===== src/rtl/vector_accumulate_unit.sv =====
// Per-chain frame accumulator placed after filterReduceUnit: passthrough, saturating
// sum or element-wise max, emitting one vector per frame on the selected eof level.
module vector_accumulate_unit #(
  parameter int unsigned N                                    = 8,
  parameter int unsigned DATA_WIDTH                           = 32,
  parameter int unsigned MAX_CHAINS                           = 4,
  parameter logic [7:0]  PERSONAL_CONFIG_ID                   = 8'd1,
  parameter logic [MAX_CHAINS-1:0][7:0] INITIAL_FIRMWARE_OP   = '0,
  parameter logic [MAX_CHAINS-1:0]      INITIAL_FIRMWARE_EMIT = '0,
  localparam int unsigned CHAIN_W = (MAX_CHAINS > 1) ? $clog2(MAX_CHAINS) : 1
) (
  input  logic                             clk,
  input  logic                             reset,
  input  logic                             tracing,
  input  logic                             valid_in,
  input  logic [1:0]                       eof_in,
  input  logic [1:0]                       bof_in,
  input  logic [CHAIN_W-1:0]               chainId_in,
  input  logic [7:0]                       configId,
  input  logic [7:0]                       configData,
  input  logic [N-1:0][DATA_WIDTH-1:0]     vector_in,
  output logic [N-1:0][DATA_WIDTH-1:0]     vector_out,
  output logic [CHAIN_W-1:0]               chainId_out,
  output logic                             valid_out,
  output logic [1:0]                       eof_out,
  output logic [1:0]                       bof_out
);

  localparam logic [7:0] OP_SUM  = 8'd1;
  localparam logic [7:0] OP_MAX  = 8'd2;
  localparam logic [7:0] CNT_MAX = 8'hFF;

  logic [MAX_CHAINS-1:0][N-1:0][DATA_WIDTH-1:0] acc_q, acc_d;
  logic [MAX_CHAINS-1:0][7:0]                   op_q, op_d;
  logic [MAX_CHAINS-1:0]                        emit_q, emit_d;
  logic [7:0]                                   cnt_q, cnt_d;
  logic [N-1:0][DATA_WIDTH-1:0]                 vec_q, vec_d;
  logic                                         valid_q, valid_d;
  logic [1:0]                                   eof_q, bof_q;
  logic [CHAIN_W-1:0]                           chain_q;

  logic [7:0]                                   cur_op_c;
  logic                                         cur_emit_c;
  logic                                         e_c, b_c;
  logic [N-1:0][DATA_WIDTH-1:0]                 acc_cur_c;
  logic [N-1:0][DATA_WIDTH:0]                   lane_sum_c;
  logic [N-1:0][DATA_WIDTH-1:0]                 new_c;

  // Per-lane candidate value for the addressed chain; bof restarts from the input.
  always_comb begin
    cur_op_c   = op_q[chainId_in];
    cur_emit_c = emit_q[chainId_in];
    e_c        = eof_in[cur_emit_c];
    b_c        = bof_in[cur_emit_c];
    acc_cur_c  = acc_q[chainId_in];
    lane_sum_c = '0;
    new_c      = '0;
    for (int l = 0; l < int'(N); l++) begin
      lane_sum_c[l] = {1'b0, acc_cur_c[l]} + {1'b0, vector_in[l]};
      if (b_c) begin
        new_c[l] = vector_in[l];
      end else if (cur_op_c == OP_MAX) begin
        new_c[l] = (acc_cur_c[l] >= vector_in[l]) ? acc_cur_c[l] : vector_in[l];
      end else begin
        new_c[l] = lane_sum_c[l][DATA_WIDTH] ? {DATA_WIDTH{1'b1}} : lane_sum_c[l][DATA_WIDTH-1:0];
      end
    end
  end

  // Next-state: tracing datapath or firmware byte loading.
  always_comb begin
    acc_d   = acc_q;
    op_d    = op_q;
    emit_d  = emit_q;
    cnt_d   = cnt_q;
    vec_d   = vec_q;
    valid_d = 1'b0;

    if (tracing) begin
      if (cur_op_c == OP_SUM || cur_op_c == OP_MAX) begin
        if (valid_in) begin
          acc_d[chainId_in] = new_c;
          if (e_c) begin
            vec_d   = new_c;
            valid_d = 1'b1;
          end
        end
      end else begin
        vec_d   = vector_in;
        valid_d = valid_in;
      end
    end else if (configId == PERSONAL_CONFIG_ID) begin
      for (int k = 0; k < int'(MAX_CHAINS); k++) begin
        if (cnt_q == 8'(k))              op_d[k]   = configData;
        if (cnt_q == 8'(MAX_CHAINS + k)) emit_d[k] = configData[0];
      end
      if (cnt_q != CNT_MAX) cnt_d = cnt_q + 8'd1;
    end

    if (configId != PERSONAL_CONFIG_ID) cnt_d = '0;
  end

  always_ff @(posedge clk or posedge reset) begin
    if (reset) begin
      acc_q   <= '0;
      op_q    <= INITIAL_FIRMWARE_OP;
      emit_q  <= INITIAL_FIRMWARE_EMIT;
      cnt_q   <= '0;
      vec_q   <= '0;
      valid_q <= 1'b0;
      eof_q   <= '0;
      bof_q   <= '0;
      chain_q <= '0;
    end else begin
      acc_q   <= acc_d;
      op_q    <= op_d;
      emit_q  <= emit_d;
      cnt_q   <= cnt_d;
      vec_q   <= vec_d;
      valid_q <= valid_d;
      eof_q   <= eof_in;
      bof_q   <= bof_in;
      chain_q <= chainId_in;
    end
  end

  assign vector_out  = vec_q;
  assign valid_out   = valid_q;
  assign eof_out     = eof_q;
  assign bof_out     = bof_q;
  assign chainId_out = chain_q;

endmodule

===== config.mk =====
export PLATFORM = ihp-sg13g2
export DESIGN_NAME = vector_accumulate_unit
export DESIGN_NICKNAME = d
export VERILOG_FILES = /design/src/rtl/vector_accumulate_unit.sv
export SDC_FILE = /design/constraint.sdc
export NUM_CORES = 2
export LEC_CHECK = 0
export ABC_AREA = 1
export BUFFER_PORTS_ARGS = -buffer_cell sg13g2_buf_2
export CORE_UTILIZATION = 65
export DETAILED_ROUTE_END_ITERATION = 10
export GPL_ROUTABILITY_DRIVEN = 0
export HOLD_SLACK_MARGIN = 0.06
export PLACE_DENSITY = 0.86
export SYNTH_ARGS = -nofsm -noshare
export SYNTH_HDL_FRONTEND = slang
export SYNTH_SLANG_ARGS = --single-unit

===== constraint.sdc =====
create_clock -name clk -period 60.2 [get_ports clk]
set_clock_uncertainty 0.05 [all_clocks]
set_input_delay 3.01 -clock clk [delete_from_list [all_inputs] [get_ports clk]]
set_output_delay 3.01 -clock clk [all_outputs]
set_load 0.01 [all_outputs]

After elaboration in Yosys (flattened, before gate mapping)
Cells that the tools add are included.
{"block": "word_totals", "ff_bits": 1331, "latchBits": 0, "mem_bits_rw": 0, "rom_bits": 0, "out_inout_bits": 263, "word_cells": 161, "n_memories": 0}
{"block": "op_classes", "add_sub_neg": 9, "mul": 0, "div": 0, "magnitude_cmp": 11, "eq_ne": 15, "shifts": 0, "n_mux": 56, "n_bitwise": 1, "n_reduce_logical": 16}
{"op": "$mux W256", "count": 5}
{"op": "$bwmux W1024", "count": 1}
{"op": "$mux W32", "count": 32}
{"op": "$bmux W256 S2", "count": 1}
{"op": "$demux W256 S2", "count": 1}
{"op": "$add A32 B32 Y33", "count": 8}
{"op": "$ge A32 B32 Y1", "count": 8}
{"op": "$mux W8", "count": 5}
{"op": "$reduce_and A3 Y1", "count": 11}
{"op": "$eq A8 B3 Y1 const B", "count": 4}
{"op": "$eq A8 B1 Y1 const B", "count": 3}
{"op": "$eq A8 B2 Y1 const B", "count": 3}
{"op": "$bmux W8 S2", "count": 1}
{"op": "$mux W1", "count": 9}
{"op": "$add A8 B1 Y8 const B", "count": 1}
{"op": "$logic_not A8 Y1", "count": 1}
{"op": "$ne A8 B1 Y1 const B", "count": 1}
{"op": "$ne A8 B8 Y1 const B", "count": 1}
{"op": "$ne A2 B2 Y1 const B", "count": 2}
{"op": "$reduce_bool A2 Y1", "count": 2}
{"op": "$lt A2 B3 Y1 const B", "count": 1}
{"op": "$bmux W1 S2", "count": 1}
{"op": "$ge A2 B1 Y1 const B", "count": 1}
{"op": "$lt A1 B2 Y1 const B", "count": 1}
{"op": "other kinds (4)", "count": 4}

Longest topological paths before layout
{"block": "logic_depth", "depth_word": 9, "depth_mapped": 53, "depth_no_buf": 49}

Worst setup path after synthesis
Ideal clock, no wire load.
{"block": "synth_path", "kind": "input port to flip-flop", "from": "in chainId_in[1]", "to": "reg vec_q, in the netlist vector_out[112]", "setup_time_ns": 0.119, "arrival_time_ns": 6.089, "required_ns": 60.031, "slack_ns": 53.941, "path_stages": 41, "path_cell_list": "buf_16 > nand2_2 > buf_8 > inv_8 > buf_16 > buf_16 > buf_16 > buf_16 > buf_16 > buf_16 > buf_8 > buf_8 > buf_8 > buf_8 > buf_8 > buf_8 > buf_16 > buf_16 > (+5 left out) > nand2_1 > inv_1 > nor2_1 > inv_1 > nand4_1 > nor4_1 > nand4_1 > nand2_1 > buf_8 > inv_4 > buf_8 > nor2_1 > o21ai_1 > o21ai_1 > buf_4 > nand2_1 > nand2_1 > nand2_1"}
{"block": "synth_via", "elab_chain_cells": 9}
{"element": "from (decl)", "line": "18", "source": "input logic [CHAIN_W-1:0] chainId_in,"}
{"element": "$bmux W256 S2", "line": "55", "source": "acc_cur_c = acc_q[chainId_in];"}
{"element": "$mux W256 (implied by the code)", "line": "55"}
{"element": "$add A32 B32 Y33 / $ge A32 B32 Y1 (equally long branches)", "line": "59, 63"}
{"element": "$mux W32, on equally long branches", "line": "65, 63"}
{"element": "$mux W32", "line": "62", "source": "end else if (cur_op_c == OP_MAX) begin"}
{"element": "$mux W32", "line": "60", "source": "if (b_c) begin"}
{"element": "$mux W256", "line": "83", "source": "if (e_c) begin"}
{"element": "$mux W256", "line": "81", "source": "if (valid_in) begin"}
{"element": "$mux W256", "line": "80", "source": "if (cur_op_c == OP_SUM || cur_op_c == OP_MAX) begin"}
{"element": "to (signal assigned)", "line": "119", "source": "vec_q <= vec_d;"}
{"element": "to (decl)", "line": "37", "source": "logic [N-1:0][DATA_WIDTH-1:0] vec_q, vec_d;"}
Parallel ways exist; a longest one is shown, timed or not. The select of a mux whose other input is x is not followed.
A chain may end at the register's enable or synchronous reset.

Worst setup path in the final report
{"block": "layout_path", "from": "in chainId_in[0]", "to": "reg vec_q, in the netlist vector_out[218]"}
Same word-level chain as after synthesis.

==> impl_metrics.yaml <==
detailed_routing:
  postRouteAntennaNets: 0
  drtPass1Iterations: 9
  drt_iter0_markers: 6341
  post_drt_wl_per_cell_um: 28.6
  via_per_inst: 6.69
  num_vias: 82900
  wl_mm: 354
  remaining_drc_errors: 0
synth:
  synth_top_flop_cell: "dfrbpq_1"
  synth.distinct_cells: 38
  ys_seq_elements: 1331
  syn-cell-area_sq_mm: 0.159
  yosys_warnings: 1
  synthCells: 11600
  synth_nets: 11900
  avgSynthCellArea_sq_um: 13.6
  seq_area_frac_synth_pct: 41.1
die:
  die_width_um: 529
  n_tap_cell: 0
  rows: 130
  core_sq_mm: 0.242
  io_pins: 545
  initial_utilization_pct: 65.4
  die_area_sq_mm: 0.280
  fp.dieH_um: 529
cts:
  cts-resized-gates: 0
  hold_buffers: 0
  cts-buffers-inserted: 216
  clk_pin_slew_ns: 0.02
  cts_setup_buffers: 0
  cts_root_buffer: "buf_16"
  clock_latency_ns: 0.43
  cts.sinks: 1331
  cts_tree: "done"
  clk_path_buf_depth: 4
  h-tree-depth: 5
sta:
  maxSlewViolCount: 0
  finalHoldViolations: 0
  setup_slack_ns: 52.37
  setup_violations: 0
  setup_tns_ns: 0
  fmaxAchievable_mhz: 128
  fin_crit_ns: 7.83
  slew_headroom_pct: 79.0
  rsz0062_at_grt: "no"
  worst_pin_slew_ns: 0.526
  period_share_pct: 13.0
  drv_fanout: 1
critical_path:
  reg2reg_from: "acc_q[577]"
  crit_buf_inv: 10
  critPathRequiredTime_ns: 60.43
  worstRegToRegCells: 47
  cpMaxStageDelayCell: "buf_1"
  r2r_end: "vector_out[67]"
  critical-path-max-stage-delay_ns: 0.26
  criticalPathCategory: "input pin to flip-flop"
  cp.arrival_ns: 8.07
  critPathMaxFanout: 8
  cp-end-kind: "flip-flop"
  crit_path_start_kind: "input pin"
  ff2ff_setup_slack_ns: 55.92
  worst_path_most_repeated_cell: "nand2_2"
  critPathTopFamily: "simple AND/OR/NAND/NOR gates"
  cp-startpoint: "chainId_in[0]"
grt:
  grt_max_degree: 17
  overflow: 0
  antenna_found_initial: 6
  grt_usage_pct: 15.7
  first_global_vias: 79300
  grt_pass1_wl_mm: 544
power:
  leakage_uw: 5.88
  p_per_area_mw_per_mm2: 14.3
  peakVddDrop_mv: 0.491
cells_and_area:
  final_net_count: 12700
  final_cell_area_sq_mm: 0.166
  layout-drive-gt1-share_pct: 10.2
  fillers: 11500
  synthToLayoutAreaGrowth_pct: 4.33
worst_hold_path:
  min_from: "op_q[0]"
  hold_path.class: "flip-flop to flip-flop"
  holdPathStages: 2
  min_to: "op_q[0]"
flow_run:
  maxCapViolCount: 0
place:
  port_buffers: 544
  place_ws_ns: 52.04
  placed_cell_area_sq_mm: 0.155
  dp_hpwl_mm: 278
outcome:
  failed_checks: "max-fanout violations"
  outcome: "finished, violations left"
[worst reg2reg max path, delay by kind of cell (launching register included)]
family / cells / stage delay, ns
flops: 1 / 0.18
compound gates: 2 / 0.42
simple gates: 41 / 2.73
buf+inv: 4 / 0.79
[per-stage QoR]
stage | power, uW | utilization [%] | cells | hold WS, ns
2_1_floorplan | 1580 | - | 11600 | 0.218
3_3_place_gp | 1530 | 64.1 | 12200 | 0.226
3_5_place_dp | 1540 | 64.1 | 12200 | 0.231
4_1_cts | 2350 | 68.3 | 12400 | 0.239
5_1_grt | 2410 | 68.3 | 12400 | 0.252
6_report | 2360 | 68.3 | 12400 | 0.236
[per-layer routing]
layer   global-route usage [%]  routed length (um)  vias up
Metal5                       0                 370        -
Metal4                    1.50               29500       71
Metal3                    24.6              156000     4055
Metal2                    37.8              169000    38700
Metal1                       -                   -    40100
[report_power, final]
part           internal, uW  switching, uW
clock network           541            278
logic                  83.4            166
registers              1270           20.3
[how the worst max path moves through the flow]
stage	end	slack [ns]	depth (start not counted)
after global placement	vector_out[226]	52.13	53
after global routing	vector_out[226]	52.05	53
final	vector_out[218]	52.37	50
after detailed placement	vector_out[226]	52.04	53
after CTS	vector_out[226]	52.55	53
after floorplan	acc_q[0]	34.67	1
[cell usage after synthesis (23+ instances only)]
| cell | n | area [sq um] |
|---|---|---|
| nor3_1 | 30 | 272 |
| buf_8 | 170 | 4010 |
| nor2_2 | 36 | 392 |
| dfrbpq_1 | 1331 | 65200 |
| a21oi_1 | 1860 | 16900 |
| and3_1 | 78 | 991 |
| nand2_2 | 348 | 3790 |
| xnor2_1 | 174 | 2530 |
| nand2_1 | 2465 | 17900 |
| and2_1 | 84 | 762 |
| inv_2 | 82 | 595 |
| inv_1 | 668 | 3640 |
| xor2_1 | 52 | 755 |
| buf_2 | 138 | 1250 |
| buf_1 | 566 | 4110 |
| a22oi_1 | 297 | 3220 |
| dlygate4sd2_1 | 23 | 334 |
| nand3_1 | 174 | 1580 |
| a221oi_1 | 113 | 1640 |
| nor2_1 | 1589 | 11500 |
| nor2b_1 | 151 | 1370 |
| buf_4 | 143 | 2080 |
| o21ai_1 | 661 | 6000 |
| nand4_1 | 54 | 588 |
| buf_16 | 104 | 4720 |
| nand2b_1 | 159 | 1440 |
[logic make-up (layout without fill, tap and decap cells)]
group,after synthesis,after routing,share of synthesized area (%)
and+or+nand+nor,5216,5216,26.0
other,0,1,0
buffers and inverters,1905,2669,13.1
AOI/OAI and AO/OA,2943,2943,17.6
muxes,13,13,0.152
DFF,1331,1331,41.1
xor gates and xnor gates,226,226,2.07
[registers in the layout, summed over array words and instances, names as in the netlist]
register     count
bof_out          2
acc_q         1024
valid_out        1
emit_q           4
cnt_q            8
vector_out     256
eof_out          2
chainId_out      2
op_q            32
[layout make-up]
cell class / count / area (sq um) / share of cell area, %
Timing Repair Buffer: 1684 / 13200 / 7.98
Antenna cell: 1 / 5.44 / 0.00329
Clock buffer: 224 / 10200 / 6.14
Multi-Input combinational cell: 8398 / 72600 / 43.9
Sequential cell: 1331 / 65200 / 39.4
Inverter: 761 / 4360 / 2.63
[cell usage in the layout (no fill, tap or decap), drive strengths merged, types with 174 or more instances in the layout]
cell type  Yosys  routed
o21ai        661     661
inv          761     761
xnor2        174     174
nand3        174     174
nand2       2813    2813
a22oi        297     297
dfrbpq      1331    1331
a21oi       1867    1867
buf         1121    1908
nor2        1625    1625
No activity file was read; power rests on OpenSTA's default activity.
